File: src/rtl/truth_table_extractor.sv
// Sequential truth-table reader: walks every input vector of an N_IN-input gate,
// samples its output after a settle delay and assembles the 2^N_IN-bit table.
module truth_table_extractor #(
  parameter int N_IN          = 3,
  parameter int SETTLE_CYCLES = 4
) (
  input  logic                   clk,
  input  logic                   rst_n,
  input  logic                   start,
  input  logic                   abort,
  output logic [N_IN-1:0]        dut_in,
  input  logic                   dut_out,
  input  logic [(1<<N_IN)-1:0]   exp_table,
  output logic                   busy,
  output logic                   done,
  output logic [(1<<N_IN)-1:0]   table_out,
  output logic                   table_valid,
  output logic                   match
);

  localparam int              TW       = 1 << N_IN;
  localparam logic [N_IN-1:0] LAST_IDX = {N_IN{1'b1}};
  localparam logic [7:0]      SETTLE   = 8'(SETTLE_CYCLES);

  typedef enum logic [1:0] {
    IDLE  = 2'd0,
    DRIVE = 2'd1,
    DONE  = 2'd2
  } state_t;

  state_t          state;
  state_t          state_next;
  logic [N_IN-1:0] idx;
  logic [N_IN-1:0] idx_next;
  logic [7:0]      cnt;
  logic [7:0]      cnt_next;
  logic [N_IN-1:0] dut_in_next;
  logic            busy_next;
  logic            done_next;
  logic [TW-1:0]   table_next;
  logic            valid_next;
  logic            match_next;
  logic            vector_end;

  assign vector_end = (cnt == SETTLE);

  // State register
  always_ff @(posedge clk) begin
    if (!rst_n) begin
      state <= IDLE;
    end else begin
      state <= state_next;
    end
  end

  // Next-state decode; abort beats start in IDLE and beats the final sample in DRIVE
  always_comb begin
    state_next = state;
    case (state)
      IDLE: begin
        if (start && !abort) begin
          state_next = DRIVE;
        end else begin
          state_next = IDLE;
        end
      end
      DRIVE: begin
        if (abort) begin
          state_next = IDLE;
        end else if (vector_end && (idx == LAST_IDX)) begin
          state_next = DONE;
        end else begin
          state_next = DRIVE;
        end
      end
      DONE:    state_next = IDLE;
      default: state_next = IDLE;
    endcase
  end

  // Next values of the registered outputs and datapath
  always_comb begin
    idx_next    = idx;
    cnt_next    = cnt;
    dut_in_next = dut_in;
    busy_next   = busy;
    done_next   = 1'b0;
    table_next  = table_out;
    valid_next  = table_valid;
    // match follows exp_table every cycle once the table is valid
    if (table_valid) begin
      match_next = (table_out == exp_table);
    end else begin
      match_next = 1'b0;
    end
    case (state)
      IDLE: begin
        dut_in_next = '0;
        busy_next   = 1'b0;
        if (start && !abort) begin
          idx_next   = '0;
          cnt_next   = 8'd0;
          busy_next  = 1'b1;
          valid_next = 1'b0;
          match_next = 1'b0;
        end else begin
          idx_next = idx;
        end
      end
      DRIVE: begin
        if (abort) begin
          idx_next    = '0;
          cnt_next    = 8'd0;
          dut_in_next = '0;
          busy_next   = 1'b0;
          valid_next  = 1'b0;
          match_next  = 1'b0;
        end else if (!vector_end) begin
          cnt_next = cnt + 8'd1;
        end else begin
          table_next[idx] = dut_out;
          if (idx == LAST_IDX) begin
            // compare against the table including the bit captured on this edge
            dut_in_next = '0;
            busy_next   = 1'b0;
            done_next   = 1'b1;
            valid_next  = 1'b1;
            match_next  = (table_next == exp_table);
          end else begin
            idx_next    = idx + 1'b1;
            cnt_next    = 8'd0;
            dut_in_next = idx + 1'b1;
          end
        end
      end
      DONE: begin
        dut_in_next = '0;
        busy_next   = 1'b0;
      end
      default: begin
        idx_next    = '0;
        cnt_next    = 8'd0;
        dut_in_next = '0;
        busy_next   = 1'b0;
        valid_next  = 1'b0;
        match_next  = 1'b0;
      end
    endcase
  end

  // Output and datapath registers
  always_ff @(posedge clk) begin
    if (!rst_n) begin
      idx         <= '0;
      cnt         <= 8'd0;
      dut_in      <= '0;
      busy        <= 1'b0;
      done        <= 1'b0;
      table_out   <= '0;
      table_valid <= 1'b0;
      match       <= 1'b0;
    end else begin
      idx         <= idx_next;
      cnt         <= cnt_next;
      dut_in      <= dut_in_next;
      busy        <= busy_next;
      done        <= done_next;
      table_out   <= table_next;
      table_valid <= valid_next;
      match       <= match_next;
    end
  end

endmodule
File: config.mk
export PLATFORM = ihp-sg13g2
export DESIGN_NAME = truth_table_extractor
export DESIGN_NICKNAME = d
export VERILOG_FILES = /design/src/rtl/truth_table_extractor.sv
export SDC_FILE = /design/constraint.sdc
export NUM_CORES = 1
export LEC_CHECK = 0
export ABC_AREA = 1
export ABC_CLOCK_PERIOD_IN_PS = 1700
export BUFFER_PORTS_ARGS = -buffer_cell sg13g2_buf_4
export CELL_PAD_IN_SITES_DETAIL_PLACEMENT = 0
export CELL_PAD_IN_SITES_GLOBAL_PLACEMENT = 1
export CORE_UTILIZATION = 30
export CTS_CLUSTER_DIAMETER = 50
export DETAILED_ROUTE_END_ITERATION = 10
export PLACE_DENSITY_LB_ADDON = 0.1
export SKIP_LAST_GASP = 1
export SYNTH_ARGS = -nofsm -noshare
export SYNTH_HDL_FRONTEND = slang
export SYNTH_SLANG_ARGS = --single-unit
File: constraint.sdc
create_clock -name clk -period 1.7 [get_ports clk]
set_clock_uncertainty 0.2 [all_clocks]
set_input_delay 0.085 -clock clk [delete_from_list [all_inputs] [get_ports clk]]
set_output_delay 0.085 -clock clk [all_outputs]
set_load 0.02 [all_outputs]
Word level (Yosys, flattened, before mapping)
Cells that the tools add are included.

Register bits after elaboration: 28. Latch bits: 0. RAM bits: 0. ROM bits: 0. Input port bits: 13. Word-level logic and storage cells: 76. Memories kept: 0.

Add/subtract/negate cells: 2. Multipliers: 0. Div/mod/pow operators: 0. Magnitude comparators: 2. Equality and inequality tests: 11. Shifts and indexed selects: 0. Muxes and demuxes: 35. Bitwise gates (word level): 5. Reduce and logical (&&, ||, !) cells: 12.

Operator list (number): $mux 8 (4); $pmux 8 s3 (1); $eq 8x8->1 (2); $mux 1 (16); $mux 3 (5); $ne 3x3->1 const B (3); $pmux 3 s3 (1); $add 8x1->8 const B (1); $bwmux 8 (1); $eq 8x3->1 const B (1); $reduce_and 4->1 (2); $pmux 1 s3 (2); $reduce_and 3->1 (2); $not 1->1 (5); $lt 3x4->1 const B (1); $mux 2 (2); $ne 4x4->1 const B (1); $pmux 2 s2 (1); $reduce_or 4->1 (1); $add 3x1->3 const B (1); $demux 1 s3 (1); $eq 3x3->1 const B (1); $ge 3x1->1 const B (1); $logic_and 1x1->1 (3); 8 further kinds (8).

Longest topological paths before layout
Gate-level depths: netlist of run 1.

Depth in word-level cells: 10. Gate-level depth with buffers: 11.

Least setup slack after synthesis of run 1
OpenSTA, ideal clock, no wires.

Path type: reg-to-reg. Start: reg idx[1]. End: reg match. Arrival: 931 ps. Required time: 1378 ps. Setup slack: 446 ps. Cell stages (with the launch flop): 10. Cells stage by stage: dfrbpq_1 buf_16 nand3_1 nor2_2 nand2_2 a21oi_2 nand2_1 nor2_1 nand3_1 a21oi_1.

Cells in the longest elaborated chain, start to end: 10. Elaborated cells on any way between the ends: 12. Those cells by class: order compare: 2; eq/ne: 2; mux: 7; reduce/logical: 1.

Ends and longest elaborated chain: from (decl) (RTL line 33) `logic [N_IN-1:0] idx;`; from (signal assigned) (RTL line 163) `idx <= idx_next;`; $lt 3x4->1 (not written as such) or $ge 3x1->1 (tied branches) (RTL line 121) `table_next[idx] = dut_out;`; $logic_and 1x1->1 (not written as such) (RTL line 121); $mux 1 (not written as such) (RTL line 121); $demux 1 s3 (RTL line 121); $bwmux 8 (RTL line 121); $eq 8x8->1 (RTL line 128) `match_next = (table_next == exp_table);`; $mux 1 (*) (RTL line 122) `if (idx == LAST_IDX) begin`; $mux 1 (*) (RTL line 118) `end else if (!vector_end) begin`; $mux 1 (*) (RTL line 111) `if (abort) begin`; $pmux 1 s3 (*) (RTL line 96) `case (state)`; to (signal assigned) (RTL line 170) `match <= match_next;`; to (decl) (RTL line 18) `output logic match`.

Every way passes the cells marked *; elsewhere a longest branch is shown, timed or not. A chain may end at the register's enable or synchronous reset.

Final worst setup path of run 1
Start: reg idx[2]. End: reg match.

Same word-level chain as after synthesis.

==> metrics.txt, run 1 <==
max-fanout violation count=0; share of cells above drive strength 1=13.1%; CP Class=register to register; pre-CTS setup slack=0.296 ns; endpoints failing hold=1; Metal2 Use GR=10.5%; CP max FO=7; Mapped Area=3140 um^2; GR peak layer=Metal2; worst hold path cell count=5; Worst EP required=1.58 ns; Rows=26; Crit path arrival time=1.30 ns; pwr dens=327 nW/um^2; Starting Density=31.4%; CTS Buffer Depth=2; worst setup margin=0.288 ns; Final Cycle Share=83.1%; Worst Reg-to-Reg Cells=9; Critical R2R Launch=idx[2]$_SDFFE_PN0P_; worst-margin pin slew=0.178 ns; Setup crit start kind=register; origin of the worst setup path=idx[2]$_SDFFE_PN0P_; Final setup viols=0; vias in the first global route=1631; total core area=10000 um^2; # resized after CTS=0; Worst slew margin=92.9%; CTS tree=built; DRC violation count after routing=0; Inserted Diodes=0; Tap Cells=0; clock sink count=28; Reg-to-Reg End=match$_SDFF_PN0_; Worst-path clk slew=0.05 ns; Via Count=1562; hold slack=-0.00715 ns; Leakage=394 nW; synth warn=1; Post-synth top flop=dfrbpq_1; DRT Pass-1 Iters=4; Ports=28; die width=137 um; Metal3 Wirelength=2.98 mm; setup TNS=0 ns; dpl hpwl=4.95 mm; RSZ-0062 raised after global routing=no; Yosys cell types=27; routed wire length=6.11 mm; failing checks=negative hold slack; vias per inst=5.24; register-to-register setup slack=0.29 ns; Slew Limit Fails=0; Total GRT Usage=4.52%; Post-Syn Instances=230; worst-skew pair later-pin latency=0.20 ns; Detail Route Antenna Nets=0; post-DR wirelength/cell=20.5 um; Mapped Avg Cell Area=13.6 um^2; Peak VDD IR=6.03 mV; Congestion Overflow GR=0; Area Growth Syn to Fin=22.8%; Metal4 routed WL=4 um; worst min path class=input pin to register; sequential-to-total area share from yosys stat=43.7%; global-route track usage on Metal3=7.92%; root buffer cell=buf_4; initial DRC count=58; H-Tree Depth=2; Die Footprint=18800 um^2; nets=313; post-route minimum period=1.41 ns; setup repair bufs after CTS=0; GPL Wtd Cong=0.475; outcome=finished, violations left; largest net degree at the start of global routing=9; die height=137 um; WL Metal2=3.12 mm; CTS Buf Count=5; hold path endpoint=match$_SDFF_PN0_; total power draw=0.00126 W; flops & latches, synth=28; max cap viols=0; initial antenna violation count=0; number of port buffers=27; Hold Crit Start=exp_table[1]; global routing usage on Metal4=0%; Max Clock Freq=708 MHz; global-route wire length before repair=9.60 mm; crit end category=register
-- through the flow --
stage / instances / hold slack [ns] / util, % / instance area [um^2]
global placement: 287 / 0.0840 / 36.8 / 3690
global route: 298 / 0.0146 / 38.6 / 3860
floorplan: 257 / 0.0188 / - / 3330
CTS: 298 / 0.00143 / 38.6 / 3860
finish: 298 / -0.00715 / 38.6 / 3860
detailed placement: 287 / 0.0810 / 36.8 / 3690
-- cells in the final DEF (no fill, tap or decap), drive strengths merged --
cell type    count
o21ai           16
nor2            29
nand2b           3
nor3             7
dfrbpq          28
nand2           42
buf             41
a21o             2
tiehi           28
or2              1
inv             30
nand3b           3
nand4            5
and3             1
xor2             9
nor2b            5
dlygate4sd3      6
xnor2            2
a21oi           30
nand3           10
-- registers in the layout, summed over array words and instances, names as in the netlist --
register,cells
table_valid,1
cnt,8
done,1
idx,3
busy,1
table_out,8
match,1
dut_in,3
state,2
-- layer usage --
layer / part of all wire (%) / vias up
Metal5: 0 / -
Metal2: 51 / 679
Metal1: - / 881
Metal3: 49 / 2
Metal4: 0.066 / 0
-- report_power, final --
part	internal [W]	switching, W
clock	0.000109	0.000147
combinational	0.0000457	0.0000583
sequential	0.000895	0.00000432
total	0.00105	0.000210
-- cells in the mapped netlist (2+ instances only) --
| cell | count | area (um^2) |
|---|---|---|
| nor2_2 | 3 | 32.7 |
| buf_1 | 2 | 14.5 |
| inv_1 | 30 | 163 |
| nand4_1 | 5 | 54.4 |
| dfrbpq_1 | 28 | 1370 |
| nand2_2 | 2 | 21.8 |
| nand2b_1 | 3 | 27.2 |
| o21ai_1 | 16 | 145 |
| xnor2_1 | 2 | 29.0 |
| nor2_1 | 26 | 189 |
| nand3_1 | 10 | 90.7 |
| nor3_1 | 6 | 54.4 |
| nand3b_1 | 3 | 38.1 |
| xor2_1 | 9 | 131 |
| nand2_1 | 40 | 290 |
| nor2b_1 | 5 | 45.4 |
| a21o_1 | 2 | 25.4 |
| a21oi_1 | 29 | 263 |
-- logic make-up after synthesis --
group,count (synthesis),share of synthesized area [%]
compound gates,48,14.3
xor+xnor,11,5.09
buf+inv,36,8.61
flops,28,43.7
other cells,1,0.231
simple gates,106,28.1
-- cell type report --
| class | count | area [um^2] |
|---|---|---|
| fill | 674 | 6150 |
| sequential | 28 | 1370 |
| multi-input combinational | 165 | 1490 |
| inverter | 30 | 163 |
| timing repair buffer | 42 | 555 |
| clock buffer | 5 | 72.6 |
| tie | 28 | 203 |
-- what timing repair did --
action,4_1_cts,5_1_grt
setup endpoints to repair,0,0
hold buffers,6,0
endpoints found under the hold margin,10,0
-- how the worst max path moves through the flow --
stage | endpoint | slack, ns | depth (start not counted)
finish | match$_SDFF_PN0_ | 0.29 | 9
global placement | match$_SDFF_PN0_ | 0.22 | 9
floorplan | match$_SDFF_PN0_ | 0.45 | 9
detailed placement | match$_SDFF_PN0_ | 0.30 | 10
global route | match$_SDFF_PN0_ | 0.13 | 10
CTS | match$_SDFF_PN0_ | 0.27 | 10
-- worst max-delay path, cell delays in order, from the launching register on --
cell and delay (ns):
dfrbpq_1 0.25, buf_1 0.16, nand4_1 0.21, nand2_1 0.09, nand2_1 0.06, nand2_1 0.06, nand2_1 0.06, nor2_1 0.07
nand3_1 0.08, a21oi_1 0.07
Power figures use the tool's default switching activity.
==> run 2: changes to the inputs <==
ABC_CLOCK_PERIOD_IN_PS = 1300   (was 1700)
clock period = 1.3 ns   (was 1.7 ns; I/O delays follow)
==> metrics.txt, run 2 (synthesis results as in run 1) <==
Placed Cells=328 (+14%); global-route wire length before repair=10.3 mm (+7.7%); Starting Density=31.4% (unchanged); worst setup margin=0.0228 ns (-0.265 ns); Crit path arrival time=1.16 ns (-0.14 ns); Via Count=1718 (+10%); switching part of the total=16.5% (-0.19 points); max cap viols=0 (unchanged); share of cells above drive strength 1=22.6% (+9.5 points); worst min path class=input pin to register; top routing layer in use=Metal4; Comb power frac=10.6% (+2.3 points); largest net degree at the start of global routing=9 (unchanged); pre-CTS setup slack=-0.0282 ns (-0.324 ns); nets=373 (+19%); crit end category=register; Total GRT Usage=4.81% (+0.28 points); internal cell power=0.00140 W (+34%); Rows=26 (unchanged); CP max FO=7 (unchanged); H-Tree Depth=2 (unchanged); Tap Cells=0 (unchanged); Metal4 routed WL=28 um (+600%); Reg power frac=70.2% (-1.2 points); Psw=0.000277 W (+32%); worst hold path cell count=7 (+2); CTS Buf Count=5 (unchanged); Slew Limit Fails=0 (unchanged); Critical R2R Launch=idx[0]$_SDFFE_PN0P_; Worst-path clk slew=0.05 ns (about the same); routed wire length=6.54 mm (+7.1%); Worst Reg-to-Reg Cells=8 (-1); clock sink count=28 (unchanged); Detail Route Antenna Nets=0 (unchanged); initial DRC count=74 (+28%); dpl hpwl=5.15 mm (+4.0%); GPL Wtd Cong=0.476 (about the same); die width=137 um (unchanged); Area Growth Syn to Fin=42.8%; origin of the worst setup path=idx[0]$_SDFFE_PN0P_; DRC violation count after routing=0 (unchanged); CTS tree=built; initial antenna violation count=0 (unchanged); Clk pwr share=19.2% (-1.2 points); Leakage=361 nW (-8.5%); most frequent cells in the layout=57 x buf_1, 33 x buf_4, 31 x nand2_1; endpoints failing hold=0 (-1); WL Metal2=3.62 mm (+16%); Inserted Diodes=0 (unchanged); Metal3 Wirelength=2.90 mm (-2.8%); Worst slew margin=92.9% (about the same); vias per inst=4.80 (-8.4%); post-route minimum period=1.28 ns (-0.135 ns); die height=137 um (unchanged); worst-margin pin slew=0.178 ns (+0.0000644 ns); total core area=10000 um^2 (unchanged); Setup crit start kind=register; largest registers=cnt x8, table_out x8; Final Non-Filler Cells=358 (+20%); CP Class=register to register; Final setup viols=0 (unchanged); worst-skew pair later-pin latency=0.20 ns (about the same); total power draw=0.00168 W (+33%); Final Cycle Share=98.2% (+15 points); Die Footprint=18800 um^2 (unchanged); Worst EP required=1.18 ns (-0.40 ns); Max Clock Freq=783 MHz (+11%); outcome=finished clean; Congestion Overflow GR=0 (unchanged); pwr dens=375 nW/um^2 (+15%); root buffer cell=buf_4; Peak VDD IR=3.28 mV (-46%); most common cell after layout, fill and taps aside=buf_1; vias in the first global route=1811 (+11%); CTS Buffer Depth=2 (unchanged); RSZ-0062 raised after global routing=yes; Hold Crit Start=exp_table[0]; max-fanout violation count=0 (unchanged); Ports=28 (unchanged); post-DR wirelength/cell=18.3 um (-11%); number of port buffers=27 (unchanged); DRT Pass-1 Iters=4 (unchanged)
-- run 2: worst paths after layout --
path,to,slack [ns]
worst max-delay path,cnt[6]$_SDFFE_PN0P_,0.02
worst min-delay path,match$_SDFF_PN0_,0.01
worst max register to register,cnt[6]$_SDFFE_PN0P_,0.02
worst min register to register,dut_in[0]$_SDFFE_PP0P_,0.09
-- run 2: cell type report --
class                      count  area [um^2]
tie                           28          203
sequential                    28         1380
fill                         660         5520
multi-input combinational    165         1600
timing repair buffer         102         1060
clock buffer                   5         72.6
inverter                      30          167
-- run 2: per-layer routing --
| metal | global-route usage, % | up-vias |
|---|---|---|
| Metal4 | 0 | 0 |
| Metal5 | 0 | - |
| Metal1 | - | 995 |
| Metal2 | 11.7 | 715 |
| Metal3 | 7.97 | 8 |
-- run 2: through the flow --
stage          cell area, um^2  hold slack (ns)  setup TNS (ns)  util, %
6_report                  4480           0.0106               0     44.8
3_5_place_dp              3990           0.0508          -0.120     39.9
4_1_cts                   4250          0.00255               0     42.5
3_3_place_gp              3990           0.0542          -0.238     39.9
2_1_floorplan             3330         -0.00122               0        -
5_1_grt                   4480           0.0318          -0.585     44.8
-- run 2: worst max-delay path, stage by stage (launching register included) --
cell      delay (ns)
dfrbpq_2        0.23
nand3_1         0.06
buf_4           0.11
nor2_2          0.04
nand2_2         0.06
nand2_2         0.08
nor3_2          0.19
and3_1          0.17
nor3_2          0.03
-- run 2: power by group through the flow --
stage / combinational, W / clock (W) / sequential (W)
floorplan: 0.0000801 / 0 / 0.00119
global placement: 0.000144 / 0 / 0.00119
detailed placement: 0.000143 / 0 / 0.00119
CTS: 0.000159 / 0.000351 / 0.00118
global route: 0.000200 / 0.000373 / 0.00118
finish: 0.000178 / 0.000323 / 0.00118
-- run 2: timing repair --
| item | in CTS | in global routing |
|---|---|---|
| hold buffers | 8 | 0 |
| endpoints found under the setup margin | 11 | 18 |
| endpoints found under the hold margin | 10 | 0 |
| setup buffers | 6 | 14 |
| gates resized for setup | 2 | 39 |
| pin swaps | 6 | 12 |
==> run 3: changes to the inputs <==
--- a/config.mk
+++ b/config.mk
@@ -10,2 +10,3 @@
 export BUFFER_PORTS_ARGS = -buffer_cell sg13g2_buf_4
+export CAP_MARGIN = 25
 export CELL_PAD_IN_SITES_DETAIL_PLACEMENT = 0
==> constraint.sdc (replaced) <==
create_clock -name clk -period 1.3 [get_ports clk]
set_clock_uncertainty 0.2 [all_clocks]
set_input_delay 0.13 -clock clk [delete_from_list [all_inputs] [get_ports clk]]
set_output_delay 0.13 -clock clk [all_outputs]
set_load 0.02 [all_outputs]
==> metrics.txt, run 3 (synthesis results as in run 1) <==
crit end category=register; Ports=28 (unchanged); post-route minimum period=1.29 ns (+0.0162 ns); dpl hpwl=5.16 mm (+0.17%); max cap viols=0 (unchanged); H-Tree Depth=2 (unchanged); max-fanout violation count=0 (unchanged); CTS Buf Count=5 (unchanged); Critical R2R Launch=idx[2]$_SDFFE_PN0P_; most common cell after layout, fill and taps aside=buf_1; initial antenna violation count=0 (unchanged); CTS tree=built; Inserted Diodes=0 (unchanged); CP max FO=4 (-3); Final Cycle Share=99.5% (+1.2 points); Final Non-Filler Cells=357 (-0.28%); CP Class=register to register; Crit path arrival time=1.17 ns (about the same); Starting Density=31.4% (unchanged); Worst-path clk slew=0.05 ns (about the same); root buffer cell=buf_4; die height=137 um (unchanged); vias per inst=4.90 (+2.1%); die width=137 um (unchanged); Die Footprint=18800 um^2 (unchanged); Leakage=358 nW (-0.83%); clock sink count=28 (unchanged); GPL Wtd Cong=0.476 (about the same); Tap Cells=0 (unchanged); hold path endpoint=state[0]$_SDFF_PN0_; footprint of the multi-input gates=1660 um^2 (+3.6%); global-route wire length before repair=10.4 mm (+0.70%); largest registers=cnt x8, table_out x8; Final setup viols=0 (unchanged); Via Count=1750 (+1.9%); Worst slew margin=92.1% (-0.81 points); register area=1380 um^2 (+0.13%); Total GRT Usage=4.82% (+0.011 points); CTS Buffer Depth=2 (unchanged); share of cells above drive strength 1=27.7% (+5.1 points); Hold Crit Start=rst_n; post-DR wirelength/cell=18.5 um (+1.4%); Worst EP required=1.18 ns (about the same); vias in the first global route=1759 (-2.9%); most frequent cells in the layout=61 x buf_1, 34 x buf_4, 28 x nand2_1, 28 x tiehi, 24 x inv_1; pwr dens=373 nW/um^2 (-0.35%); DRC violation count after routing=0 (unchanged); initial DRC count=52 (-30%); nets=372 (-0.27%); pre-CTS setup slack=-0.0389 ns (-0.0106 ns); worst setup margin=0.00662 ns (-0.0162 ns); Max Clock Freq=773 MHz (-1.2%); number of port buffers=27 (unchanged); Detail Route Antenna Nets=0 (unchanged); DRT Pass-1 Iters=4 (unchanged); register-to-register setup slack=0.007 ns (-0.02 ns); worst hold path cell count=3 (-4); Peak VDD IR=2.95 mV (-10%); total core area=10000 um^2 (unchanged); Area Growth Syn to Fin=43.9%; Worst Reg-to-Reg Cells=9 (+1); Slew Limit Fails=0 (unchanged); number of fill cells=655 (-0.76%); worst min path class=input pin to register; largest net degree at the start of global routing=9 (unchanged); worst-skew pair later-pin latency=0.19 ns (about the same); routed wire length=6.61 mm (+1.1%); outcome=finished clean; RSZ-0062 raised after global routing=yes; Placed Cells=328 (unchanged); worst-margin pin slew=0.198 ns (+0.0204 ns); Rows=26 (unchanged); Post-Route Utilization=45.2% (+0.34 points); Reg-to-Reg End=match$_SDFF_PN0_; Congestion Overflow GR=0 (unchanged); endpoints failing hold=0 (unchanged); Setup crit start kind=register
==> run 3: final cells by class <==
class,instances,area share (%)
Clock buffer,5,1.61
Sequential cell,28,30.6
Tie cell,28,4.50
Inverter,30,3.86
Timing Repair Buffer,101,22.7
Multi-Input combinational cell,165,36.7
==> run 3: worst max path at each step <==
stage	endpoint	slack, ns	cells past startpoint	startpoint
floorplan	match$_SDFF_PN0_	0.05	9	idx[1]$_SDFFE_PN0P_
global placement	match$_SDFF_PN0_	-0.05	8	idx[0]$_SDFFE_PN0P_
detailed placement	match$_SDFF_PN0_	-0.04	7	idx[0]$_SDFFE_PN0P_
CTS	match$_SDFF_PN0_	-0.03	8	idx[1]$_SDFFE_PN0P_
global route	match$_SDFF_PN0_	-0.09	9	idx[0]$_SDFFE_PN0P_
finish	match$_SDFF_PN0_	0.007	9	idx[2]$_SDFFE_PN0P_
==> run 3: through the flow <==
step	total power [W]	hold WS (ns)	setup TNS [ns]	cell area (um^2)
2_1_floorplan	0.00127	0.0638	0	3330
3_3_place_gp	0.00134	0.0814	-0.155	3990
3_5_place_dp	0.00134	0.0834	-0.152	3990
4_1_cts	0.00168	0.0229	-0.0340	4150
5_1_grt	0.00176	0.0454	-0.805	4520
6_report	0.00169	0.0407	0	4520
==> run 3: repair_timing <==
item                                   CTS  global route
hold buffers                             3             0
endpoints found under the hold margin    5             0
pin swaps                                4            33
resized for setup                        4            57
setup buffers                            4            18
setup endpoints to repair               12            22
==> run 3: layer usage <==
metal   global-route usage [%]  wire (um)  share of wire (%)  up-vias
Metal5                       0          0                  0        -
Metal2                    11.6       3640                 55      753
Metal1                       -          -                  -      995
Metal3                    8.06       2970                 45        2
Metal4                       0          5              0.076        0
==> run 3: critical path, stage by stage (launching register included) <==
cell,delay (ns)
dfrbpq_2,0.23
buf_8,0.09
nand4_1,0.16
nand2_1,0.09
nand2_1,0.06
nand2_1,0.05
nand2_2,0.06
nor2_2,0.06
nand3_1,0.08
a21oi_1,0.08
==> run 3: power breakdown <==
group	internal, W	switching [W]
logic	0.0000815	0.0000946
registers	0.00117	0.00000628
clock network	0.000143	0.000189
total	0.00140	0.000290
